## src/rtl/cdc_pkg.sv

```systemverilog
// Shared types and constants for the CDC handshake blocks (tx end now, rx end later).
package cdc_pkg;

    typedef enum logic [1:0] {IDLE, REQ, DROP} cdc_tx_state_t;

    localparam int unsigned CDC_MIN_SYNC_STAGES = 2;

endpackage

```

## src/rtl/cdc_handshake_tx_if.sv

```systemverilog
// Signal bundle for cdc_handshake_tx: upstream valid/ready port plus the req/ack CDC pair.
interface cdc_handshake_tx_if #(
    parameter int unsigned DATA_W = 8
);

    logic              s_valid;
    logic              s_ready;
    logic [DATA_W-1:0] s_data;
    logic              tx_req;
    logic [DATA_W-1:0] tx_data;
    logic              tx_ack_async;
    logic              err_timeout;

    // master: the handshake transmitter; slave: upstream source plus far end
    modport master (
        input  s_valid, s_data, tx_ack_async,
        output s_ready, tx_req, tx_data, err_timeout
    );

    modport slave (
        output s_valid, s_data, tx_ack_async,
        input  s_ready, tx_req, tx_data, err_timeout
    );

endinterface

```

## src/rtl/cdc_level_sync.sv

```systemverilog
// Multi-flop level synchronizer with asynchronous active-high reset.
module cdc_level_sync
    import cdc_pkg::*;
#(
    parameter int unsigned STAGES = 2
) (
    input  logic clk,
    input  logic rst,
    input  logic d,
    output logic q
);

    // Fewer than two stages gives no metastability protection, so clamp up
    localparam int unsigned N = (STAGES < CDC_MIN_SYNC_STAGES) ? CDC_MIN_SYNC_STAGES : STAGES;

    logic [N-1:0] sync_q;

    always_ff @(posedge clk or posedge rst) begin
        if (rst) begin
            sync_q <= '0;
        end else begin
            sync_q <= {sync_q[N-2:0], d};
        end
    end

    assign q = sync_q[N-1];

endmodule

```

## src/rtl/cdc_handshake_tx.sv

```systemverilog
// Source end of a 4-phase req/ack CDC handshake; tx_data is held stable while req is high.
// Optional sticky per-phase timeout flag enabled by defining CDC_TX_TIMEOUT_EN.
module cdc_handshake_tx
    import cdc_pkg::*;
#(
    parameter int unsigned DATA_W      = 8,
    parameter int unsigned SYNC_STAGES = 2,
    parameter int unsigned TIMEOUT_CYC = 1024
) (
    input  logic                clk,
    input  logic                rst,
    cdc_handshake_tx_if.master  bus
);

    cdc_tx_state_t     state_q, state_d;
    logic              req_q, req_d;
    logic [DATA_W-1:0] data_q, data_d;
    logic              ack_s;
    logic              ready;

    cdc_level_sync #(
        .STAGES (SYNC_STAGES)
    ) u_ack_sync (
        .clk (clk),
        .rst (rst),
        .d   (bus.tx_ack_async),
        .q   (ack_s)
    );

    // A stale high ack in IDLE blocks acceptance until it falls
    assign ready = (state_q == IDLE) && !ack_s;

    always_comb begin
        state_d = state_q;
        req_d   = req_q;
        data_d  = data_q;
        unique case (state_q)
            IDLE: begin
                if (bus.s_valid && ready) begin
                    data_d  = bus.s_data;
                    req_d   = 1'b1;
                    state_d = REQ;
                end
            end
            REQ: begin
                if (ack_s) begin
                    req_d   = 1'b0;
                    state_d = DROP;
                end
            end
            DROP: begin
                if (!ack_s) begin
                    state_d = IDLE;
                end
            end
            default: begin
                req_d   = 1'b0;
                state_d = IDLE;
            end
        endcase
    end

    always_ff @(posedge clk or posedge rst) begin
        if (rst) begin
            state_q <= IDLE;
            req_q   <= 1'b0;
            data_q  <= '0;
        end else begin
            state_q <= state_d;
            req_q   <= req_d;
            data_q  <= data_d;
        end
    end

    assign bus.s_ready = ready;
    assign bus.tx_req  = req_q;
    assign bus.tx_data = data_q;

`ifdef CDC_TX_TIMEOUT_EN
    localparam int unsigned CNT_W = $clog2(TIMEOUT_CYC + 1);

    logic [CNT_W-1:0] cnt_q, cnt_d;
    logic             err_q, err_d;

    // Counter saturates at the limit; the FSM keeps waiting regardless
    always_comb begin
        cnt_d = cnt_q;
        err_d = err_q;
        if (state_d != state_q) begin
            cnt_d = '0;
        end else if (state_q != IDLE && cnt_q != CNT_W'(TIMEOUT_CYC)) begin
            cnt_d = cnt_q + CNT_W'(1);
        end
        if (state_q != IDLE && cnt_d == CNT_W'(TIMEOUT_CYC)) begin
            err_d = 1'b1;
        end
    end

    always_ff @(posedge clk or posedge rst) begin
        if (rst) begin
            cnt_q <= '0;
            err_q <= 1'b0;
        end else begin
            cnt_q <= cnt_d;
            err_q <= err_d;
        end
    end

    assign bus.err_timeout = err_q;
`else
    assign bus.err_timeout = 1'b0;
`endif

endmodule

```

## src/flat_wrapper.sv

```systemverilog
// flat-port wrapper written by rule: the top's interface ports become plain ports
module cdc_handshake_tx_flat import cdc_pkg::*;
#(
    parameter int unsigned DATA_W      = 8,
    parameter int unsigned SYNC_STAGES = 2,
    parameter int unsigned TIMEOUT_CYC = 1024
)
  (clk, rst, bus_s_valid, bus_s_data, bus_tx_ack_async, bus_s_ready, bus_tx_req, bus_tx_data, bus_err_timeout);
  cdc_handshake_tx_if #(.DATA_W(DATA_W)) bus_i ();
  input  logic clk;
  input  logic rst;
  input wire logic [$bits(bus_i.s_valid)-1:0] bus_s_valid;
  input wire logic [$bits(bus_i.s_data)-1:0] bus_s_data;
  input wire logic [$bits(bus_i.tx_ack_async)-1:0] bus_tx_ack_async;
  output wire logic [$bits(bus_i.s_ready)-1:0] bus_s_ready;
  output wire logic [$bits(bus_i.tx_req)-1:0] bus_tx_req;
  output wire logic [$bits(bus_i.tx_data)-1:0] bus_tx_data;
  output wire logic [$bits(bus_i.err_timeout)-1:0] bus_err_timeout;
  assign bus_i.s_valid = bus_s_valid;
  assign bus_i.s_data = bus_s_data;
  assign bus_i.tx_ack_async = bus_tx_ack_async;
  assign bus_s_ready = bus_i.s_ready;
  assign bus_tx_req = bus_i.tx_req;
  assign bus_tx_data = bus_i.tx_data;
  assign bus_err_timeout = bus_i.err_timeout;
  cdc_handshake_tx #(.DATA_W(DATA_W), .SYNC_STAGES(SYNC_STAGES), .TIMEOUT_CYC(TIMEOUT_CYC)) u_core (.clk(clk), .rst(rst), .bus(bus_i));
endmodule
```

## config.mk

```make
export PLATFORM = ihp-sg13g2
export DESIGN_NAME = cdc_handshake_tx_flat
export DESIGN_NICKNAME = d
export VERILOG_FILES = /design/src/rtl/cdc_pkg.sv /design/src/rtl/cdc_handshake_tx_if.sv /design/src/rtl/cdc_level_sync.sv /design/src/rtl/cdc_handshake_tx.sv /design/src/flat_wrapper.sv
export SDC_FILE = /design/constraint.sdc
export NUM_CORES = 1
export LEC_CHECK = 0
export BUFFER_PORTS_ARGS = -buffer_cell sg13g2_buf_2
export CAP_MARGIN = 20
export CORE_AREA = 20 20 83 86
export CTS_CLUSTER_DIAMETER = 60
export DETAILED_ROUTE_END_ITERATION = 8
export DIE_AREA = 0 0 103 106
export GPL_ROUTABILITY_DRIVEN = 0
export SYNTH_ARGS = -nofsm -noshare
export SYNTH_HDL_FRONTEND = slang
export SYNTH_SLANG_ARGS = --single-unit
```

## constraint.sdc

```tcl
create_clock -name clk -period 2.1 [get_ports clk]
set_clock_uncertainty 0.05 [all_clocks]
set_input_delay 0.42 -clock clk [delete_from_list [all_inputs] [get_ports clk]]
set_output_delay 0.42 -clock clk [all_outputs]
set_load 0.1 [all_outputs]
```

==> out/metrics.csv, run 1 <==
metric,value,unit
status,finished clean,
Die Y,106,um
initial antenna violation count,0,
critical setup path kind,reg -> out,
Skew-Pair Late Insertion Delay,0.17,ns
largest net degree at the start of global routing,9,
MaxCap Viol Count,0,
P_leak,0.169,uW
Non-Filler Instances,60,
Buffers on Ports,21,
clock share of power,10.0,%
RSZ-0062 raised after global routing,false,
routed vias,303,
area delta synth->final,23.6,%
startpoint types,flop,
peak supply drop,1830,uV
PwrDens,676,nW/um2
crit-path max FO,5,
Max clock buf depth,2,
clock slew at reported path FFs,0.07,ns
Post-route DRC,0,
post-CTS setup buffers,0,
Final Slew Violations,0,
Setup TNS Final,0,ns
area of the die,10900,um2
Final Hold Vio Count,0,
Routed Antenna Nets,0,
first-pass GRT wire length,2570,um
Synth cell types,16,
GRT Total Usage,2.40,%
Mapped Area,914,um2
WL final,1630,um
Crit. End Element,primary output,
max-fanout violation count,0,
Sw Ratio,35.7,%
ant diodes,0,
Int Power,491,uW
minimum clock period,1.22,ns
Worst Tran Pin Value,0.219,ns
row count,16,
CTS tree,done,
placed cell count,56,
core area,3770,um2
tap cell count,0,
fin area,1130,um2
DR vias/cell,5.05,
CP arrival,0.75,ns
crit-path cells,nor3_1 > buf_2,
#FFs+latches synth,13,
DP HPWL,1380,um
number of clock sinks,13,
"most common cell after layout, fill and taps aside",buf_2,
Slew headroom,91.3,%
H-tree levels,1,
share of cells above drive strength 1,41.7,%
post-cts sizing count,0,
number of global-route vias before repair,372,
final cycle utilization of the critical path,58.3,%
Total Power,765,uW
Total Nets Final,73,
global route total overflow,0,
total net switching power,273,uW
DR pass1 iterations,2,
CP max stage delay,0.24,ns
WP buf/inv,1,
Yosys Warn Count,1,
Metal2 WL,906,um
"CP delay by family, top",buffers and inverters,
Mapped Avg Cell Area,26.1,um2
I/O pin cnt,23,
"Hold-fix buffers, CTS",0,
Root Buffer,buf_2,
Die W,103,um
starting density of the core,24.2,%
Min-Delay Path Class,reg -> reg,
Syn Nets,47,
sequential area share after synthesis,69.6,%
Post-Synthesis Cells,35,
Metal4 wire len,0,um
Comb pwr share,35.4,%
Required @ worst endpoint,1.63,ns
CTS buffer count,3,
WL/cell,27.2,um
Metal3 WL,724,um
layout filler cell count,262,
most frequent cells in the layout,"buf_2, dfrbpq_1, mux2_1",
dpl cell area,1100,um2
DR iter-0 viols,15,
Fmax,817,MHz
critical path's slowest cell,buf_2,
Flop pwr share,54.6,%
final setup violation count,0,
-- metrics by stage --
stage	utilization, %	worst slack (ns)	hold slack [ns]
6_report	30.0	0.875	0.154
5_1_grt	30.0	0.798	0.171
3_5_place_dp	29.1	0.971	0.136
2_1_floorplan	-	0.488	0.134
4_1_cts	30.0	0.857	0.157
3_3_place_gp	29.1	0.990	0.136
-- cells by family (layout without fill, tap and decap cells) --
group | Yosys count | after routing | share of synthesized area (%)
buffers and inverters | 3 | 28 | 2.98
multiplexers | 8 | 8 | 15.9
XOR/XNOR | 1 | 1 | 1.59
flip-flops | 13 | 13 | 69.6
AND/OR/NAND/NOR | 9 | 9 | 9.13
other | 1 | 1 | 0.794
-- state kept, by name, indices dropped and copies added (netlist names) --
name                      count
u_core.bus.tx_data            8
u_core.u_ack_sync.sync_q      2
u_core.state_q                2
u_core.bus.tx_req             1
-- routing by layer --
layer	global-route usage, %	part of all wire, %
Metal2	6.62	56
Metal3	3.46	44
Metal4	0	0
Metal5	0	0
-- power by group through the flow --
stage	clock network, uW	registers, uW	logic [uW]
6_report	76.3	417	271
4_1_cts	80.8	419	274
5_1_grt	88.7	424	282
2_1_floorplan	0	587	54.3
3_5_place_dp	0	424	275
3_3_place_gp	0	424	273
-- layout make-up --
| class | count | area, um2 | share of cell area (%) |
|---|---|---|---|
| multi-input combinational | 18 | 243 | 21.5 |
| sequential | 13 | 637 | 56.3 |
| tie | 1 | 7.26 | 0.642 |
| inverter | 1 | 5.44 | 0.482 |
| clock inverter | 1 | 5.44 | 0.482 |
| clock buffer | 3 | 27.2 | 2.41 |
| timing repair buffer | 23 | 205 | 18.1 |
-- cell usage after synthesis --
cell,number,area (um2)
dfrbpq_1,13,637
mux2_1,8,145
and2_1,1,9.07
buf_1,1,7.26
buf_4,1,14.5
inv_1,1,5.44
nand2_1,1,7.26
nand2b_1,1,9.07
nand3_1,1,9.07
nand3b_1,1,12.7
nor2_1,1,7.26
nor2_2,1,10.9
nor2b_1,1,9.07
nor3_1,1,9.07
tielo,1,7.26
xor2_1,1,14.5
-- worst paths after layout --
| check | from | end | slack [ns] | cells after the start |
|---|---|---|---|---|
| min in group asynchronous | rst | u_core.bus.tx_req | 0.54 | 2 |
| max in group asynchronous | rst | u_core.bus.tx_data[3] | 1.20 | 3 |
| worst min register to register | u_core.u_ack_sync.sync_q[0] | u_core.u_ack_sync.sync_q[1] | 0.15 | 0 |
| worst min-delay path | u_core.u_ack_sync.sync_q[0] | u_core.u_ack_sync.sync_q[1] | 0.15 | 0 |
| worst max-delay path | u_core.state_q[0] | bus_s_ready | 0.88 | 2 |
| worst max register to register | u_core.state_q[1] | u_core.bus.tx_data[5] | 1.14 | 4 |
-- worst reg2reg max path, stage delays in order, from the launching register on --
cell and delay (ns):
dfrbpq_1 0.22, nor2_2 0.09, nand3b_1 0.12, buf_1 0.20, mux2_1 0.17
Note: power is estimated with default switching activity, not from simulation.
==> run 2: changes to the inputs <==
==> constraint.sdc (replaced) <==
create_clock -name clk -period 1.1 [get_ports clk]
set_clock_uncertainty 0.05 [all_clocks]
set_input_delay 0.22 -clock clk [delete_from_list [all_inputs] [get_ports clk]]
set_output_delay 0.22 -clock clk [all_outputs]
set_load 0.1 [all_outputs]
==> run 2 against run 1 <==
Compared with the run above: wire length fell by 3.1%; sequential share of layout area fell by 1.5 points; worst setup slack got worse by 0.78 ns; global-route usage fell by 0.13 points; critical endpoint unchanged; largest power group unchanged; highest routed layer unchanged.
==> out/metrics.csv, run 2 (synthesized netlist as in run 1, its figures left out) <==
metric,value,unit
CTS buffer count,3,
Metal3 WL,782,um
"reg-to-reg slack, setup",0.20,ns
I/O pin cnt,23,
number of clock sinks,13,
Skew-Pair Late Insertion Delay,0.16,ns
CTS tree,done,
Flop pwr share,54.7,%
Crit. End Element,primary output,
worst hold start,bus_tx_ack_async,
peak supply drop,8260,uV
post-CTS setup buffers,0,
Fmax,1000,MHz
"most common cell after layout, fill and taps aside",buf_2,
DR iter-0 viols,27,
max-fanout violation count,0,
WP buf/inv,1,
routed vias,295,
critical path's slowest cell,dfrbpq_1,
DR pass1 iterations,4,
Max clock buf depth,2,
hold path endpoint,u_core.u_ack_sync.sync_q[0],
P_leak,0.169,uW
Non-Filler Instances,61,
area delta synth->final,27.0,%
path depth of the worst reg2reg path,4,
total net switching power,519,uW
Root Buffer,buf_2,
"CP delay by family, top",flip-flops,
Post-route DRC,0,
placed cell count,57,
Setup TNS Final,0,ns
Largest register FFs,8,
FF+latch area,637,um2
startpoint types,flop,
minimum clock period,1.00,ns
final setup violation count,0,
Die W,103,um
initial antenna violation count,0,
starting density of the core,24.2,%
number of global-route vias before repair,350,
Comb pwr share,35.6,%
clock slew at reported path FFs,0.07,ns
crit-path max FO,5,
final cycle utilization of the critical path,90.9,%
Sw Ratio,35.5,%
RR Endpoint,u_core.bus.tx_data[1],
MaxCap Viol Count,0,
CP max stage delay,0.23,ns
post-cts sizing count,0,
critical setup path kind,reg -> out,
Buffers on Ports,21,
footprint of the multi-input gates,250,um2
Min-Delay Path Class,in -> reg,
reg2reg start,u_core.state_q[1],
status,finished clean,
largest net degree at the start of global routing,9,
Worst Tran Pin Value,0.218,ns
GRT Total Usage,2.26,%
Slew headroom,91.3,%
WHS Path Cells,1,
core area,3770,um2
Metal2 WL,798,um
Metal4 wire len,0,um
clock share of power,9.8,%
RSZ-0062 raised after global routing,false,
layout filler cell count,254,
crit-path cells,nor3_2 > buf_2,
Total Nets Final,74,
global route total overflow,0,
CP arrival,0.73,ns
PwrDens,1260,nW/um2
most frequent cells in the layout,"buf_2, dfrbpq_1, mux2_1",
ant diodes,0,
H-tree levels,1,
DR vias/cell,4.84,
Required @ worst endpoint,0.83,ns
share of cells above drive strength 1,44.3,%
Die Y,106,um
Routed Antenna Nets,0,
row count,16,
WL/cell,25.9,um
Total Power,1460,uW
tap cell count,0,
DP HPWL,1370,um
Int Power,943,uW
Final Slew Violations,0,
WL final,1580,um
"Hold-fix buffers, CTS",0,
area of the die,10900,um2
Final Hold Vio Count,0,
first-pass GRT wire length,2410,um
==> run 2: cell count changes in the layout (fill, tap and decap cells not counted), sizes merged <==
cell,delta
buf,+1
==> run 2: how the worst max path moves through the flow <==
| stage | from | depth (start not counted) | slack, ns | endpoint |
|---|---|---|---|---|
| detailed placement | u_core.state_q[1] | 4 | 0.21 | u_core.bus.tx_data[6] |
| floorplan | u_core.state_q[0] | 1 | 0.12 | bus_s_ready |
| global route | u_core.state_q[0] | 2 | 0.02 | bus_s_ready |
| finish | u_core.state_q[0] | 2 | 0.1 | bus_s_ready |
| global placement | bus_s_valid | 4 | 0.24 | u_core.bus.tx_data[6] |
| CTS | u_core.state_q[0] | 2 | 0.08 | bus_s_ready |
==> run 2: routing by layer <==
metal	track usage (%)	up-vias	share of wire [%]
Metal1	-	175	-
Metal5	0	-	0
Metal3	3.92	0	49
Metal4	0	0	0
Metal2	5.33	120	50
==> run 2: cell type report <==
cell class	count	share of cell area (%)
tie cells	1	0.625
clock buffers	3	2.34
inverters	1	0.469
flip-flops and latches	13	54.8
clock inverters	1	0.469
repair buffers	24	19.7
multi-input cells	18	21.6
==> run 2: power by group through the flow <==
stage	sequential [uW]	clock [uW]	combinational (uW)
3_5_place_dp	811	0	527
6_report	799	143	520
4_1_cts	802	147	525
5_1_grt	809	164	539
3_3_place_gp	810	0	525
2_1_floorplan	1120	0	105
==> run 2: per-stage QoR <==
| stage | cell area (um2) | setup slack [ns] | hold slack, ns | utilization (%) |
|---|---|---|---|---|
| after floorplan | 922 | 0.115 | 0.134 | - |
| after global placement | 1130 | 0.243 | 0.135 | 29.9 |
| after detailed placement | 1130 | 0.213 | 0.134 | 29.9 |
| after CTS | 1160 | 0.0845 | 0.0824 | 30.8 |
| after global routing | 1160 | 0.0233 | 0.0685 | 30.8 |
| final | 1160 | 0.0999 | 0.0876 | 30.8 |
==> run 3: changes to the inputs <==
--- a/config.mk
+++ b/config.mk
@@ -5,6 +5,7 @@
 export SDC_FILE = /design/constraint.sdc
 export NUM_CORES = 1
 export LEC_CHECK = 0
+export ABC_AREA = 1
 export BUFFER_PORTS_ARGS = -buffer_cell sg13g2_buf_2
 export CAP_MARGIN = 20
 export CORE_AREA = 20 20 83 86
@@ -12,6 +13,7 @@
 export DETAILED_ROUTE_END_ITERATION = 8
 export DIE_AREA = 0 0 103 106
 export GPL_ROUTABILITY_DRIVEN = 0
+export HOLD_SLACK_MARGIN = 0.15
 export SYNTH_ARGS = -nofsm -noshare
 export SYNTH_HDL_FRONTEND = slang
 export SYNTH_SLANG_ARGS = --single-unit
==> run 3 against run 2 <==
Compared with the run above: flip-flop and latch count unchanged; first-iteration DRC count shrank 33%; worst setup slack worse by 0.018 ns; critical endpoint unchanged; largest power group unchanged.
==> out/metrics.csv, run 3 <==
metric,value,unit
crit-path max FO,5,
Slew headroom,91.3,%
Critical Path Sink,bus_s_ready,
Root Buffer,buf_2,
Routed Antenna Nets,0,
RR Endpoint,u_core.bus.tx_data[6],
Min-Delay Path Class,reg -> reg,
Mapped Area,996,um2
tap cell count,0,
Non-Filler Instances,84,
#FFs+latches synth,13,
final setup violation count,0,
DR iter-0 viols,18,
Worst Tran Pin Value,0.217,ns
Post-Synthesis Cells,56,
Max clock buf depth,2,
number of global-route vias before repair,504,
most frequent cells in the layout,"buf_2, nand2_1, dfrbpq_1",
Most used DFF post-synth,dfrbpq_1,
critical setup path kind,reg -> out,
Buffers on Ports,21,
largest net degree at the start of global routing,9,
MaxCap Viol Count,0,
"most common cell after layout, fill and taps aside",buf_2,
Int Power,938,uW
first-pass GRT wire length,3230,um
Die Y,106,um
Skew-Pair Late Insertion Delay,0.17,ns
ant diodes,0,
GRT Total Usage,2.86,%
Crit. End Element,primary output,
"area leader, netlist",dfrbpq_1,
core area,3770,um2
PwrDens,1220,nW/um2
initial antenna violation count,0,
H-tree levels,1,
CP arrival,0.75,ns
Die W,103,um
I/O pin cnt,23,
DP HPWL,1680,um
Post-route DRC,0,
RSZ-0062 raised after global routing,false,
CTS tree,done,
area delta synth->final,25.3,%
total net switching power,582,uW
layout filler cell count,263,
Required @ worst endpoint,0.83,ns
placed cell count,79,
path depth of the worst reg2reg path,4,
sequential area share after synthesis,63.9,%
post-CTS setup buffers,0,
number of clock sinks,13,
DR pass1 iterations,2,
commonest cells in the synthesized netlist,"nand2_1, dfrbpq_1, nand4_1",
Setup TNS Final,0,ns
Final Hold Vio Count,0,
max-fanout violation count,0,
Fmax,983,MHz
WL final,2040,um
clock slew at reported path FFs,0.08,ns
"reg-to-reg slack, setup",0.24,ns
routed vias,422,
"count leader, synth",nand2_1,
row count,16,
WL/cell,24.3,um
Comb pwr share,36.4,%
status,finished clean,
reg2reg start,u_core.state_q[0],
Area contributors post-synth,"dfrbpq_1, nand2_1, nand4_1, inv_1, a21oi_1",
share of cells above drive strength 1,32.1,%
Mapped Avg Cell Area,17.8,um2
Sw Ratio,38.3,%
global route total overflow,0,
Total Nets Final,97,
P_leak,0.160,uW
minimum clock period,1.02,ns
Syn Nets,68,
DR vias/cell,5.02,
clock share of power,10.1,%
Flop pwr share,53.5,%
starting density of the core,26.4,%
Largest register FFs,8,
Yosys Warn Count,1,
area share of the largest cell type after synthesis,63.9,%
startpoint types,flop,
worst setup path start,u_core.state_q[1],
Final Slew Violations,0,
Synth cell types,13,
final cycle utilization of the critical path,92.5,%
peak supply drop,6600,uV
area of the die,10900,um2
CTS buffer count,3,
run 3: cell count changes in the layout (fill, tap and decap cells not counted), moves of 2 or more:
cell and change:
a21oi_1 +2, buf_1 +3, mux2_1 -8, o21ai_1 +2, nand2_1 +16, inv_1 +4
nand4_1 +8
run 3: repair_timing:
item                                   CTS  global route
gates resized for setup                  0             0
endpoints found under the hold margin    1             0
hold buffers                             1             0
run 3: cell families after synthesis:
| group | count (synthesis) | synth area share (%) |
|---|---|---|
| compound gates | 4 | 3.64 |
| other cells | 1 | 0.729 |
| simple gates | 29 | 25.0 |
| flops | 13 | 63.9 |
| buf+inv | 9 | 6.74 |
run 3: layer usage:
| metal | wire length (um) | vias to the layer above | share of wire (%) | track usage, % |
|---|---|---|---|---|
| Metal1 | - | 249 | - | - |
| Metal2 | 1040 | 171 | 51 | 6.39 |
| Metal3 | 1000 | 2 | 49 | 5.20 |
| Metal4 | 6 | 0 | 0.29 | 0 |
| Metal5 | 0 | - | 0 | 0 |
run 3: power by group through the flow:
stage                     registers, uW  clock network, uW  logic, uW
after floorplan                    1150                  0        109
after global placement              825                  0        551
after detailed placement            826                  0        558
after CTS                           815                158        559
after global routing                821                173        582
final                               814                153        553
run 3: area by class of cell:
type / count / area (um2) / area share, %
clock buffer: 3 / 27.2 / 2.18
clock inverter: 1 / 5.44 / 0.436
inverter: 5 / 27.2 / 2.18
multi-input combinational: 33 / 292 / 23.4
sequential: 13 / 637 / 51.0
tie: 1 / 7.26 / 0.581
timing repair buffer: 28 / 252 / 20.2
run 3: worst min path at each step:
stage                                 from                           to  slack (ns)  depth (start not counted)
3_3_place_gp   u_core.u_ack_sync.sync_q[0]  u_core.u_ack_sync.sync_q[1]        0.13                          0
3_5_place_dp   u_core.u_ack_sync.sync_q[0]  u_core.u_ack_sync.sync_q[1]        0.13                          0
4_1_cts        u_core.u_ack_sync.sync_q[0]  u_core.u_ack_sync.sync_q[1]        0.15                          0
2_1_floorplan  u_core.u_ack_sync.sync_q[0]  u_core.u_ack_sync.sync_q[1]        0.13                          0
5_1_grt                      bus_s_data[2]        u_core.bus.tx_data[2]        0.15                          3
6_report       u_core.u_ack_sync.sync_q[0]  u_core.u_ack_sync.sync_q[1]        0.15                          0
run 3: metrics by stage:
stage | hold slack (ns) | area, um2 | setup slack [ns] | util [%] | total power (uW)
3_3_place_gp | 0.135 | 1200 | 0.288 | 31.8 | 1380
2_1_floorplan | 0.134 | 1000 | 0.0989 | - | 1260
6_report | 0.153 | 1250 | 0.0824 | 33.1 | 1520
4_1_cts | 0.155 | 1250 | 0.0675 | 33.1 | 1530
3_5_place_dp | 0.134 | 1200 | 0.258 | 31.8 | 1380
5_1_grt | 0.151 | 1250 | 0.00704 | 33.1 | 1580
run 3: worst max-delay path: stages (launching register included):
cell and delay [ns]:
dfrbpq_1 0.25, nor3_2 0.10, buf_2 0.23
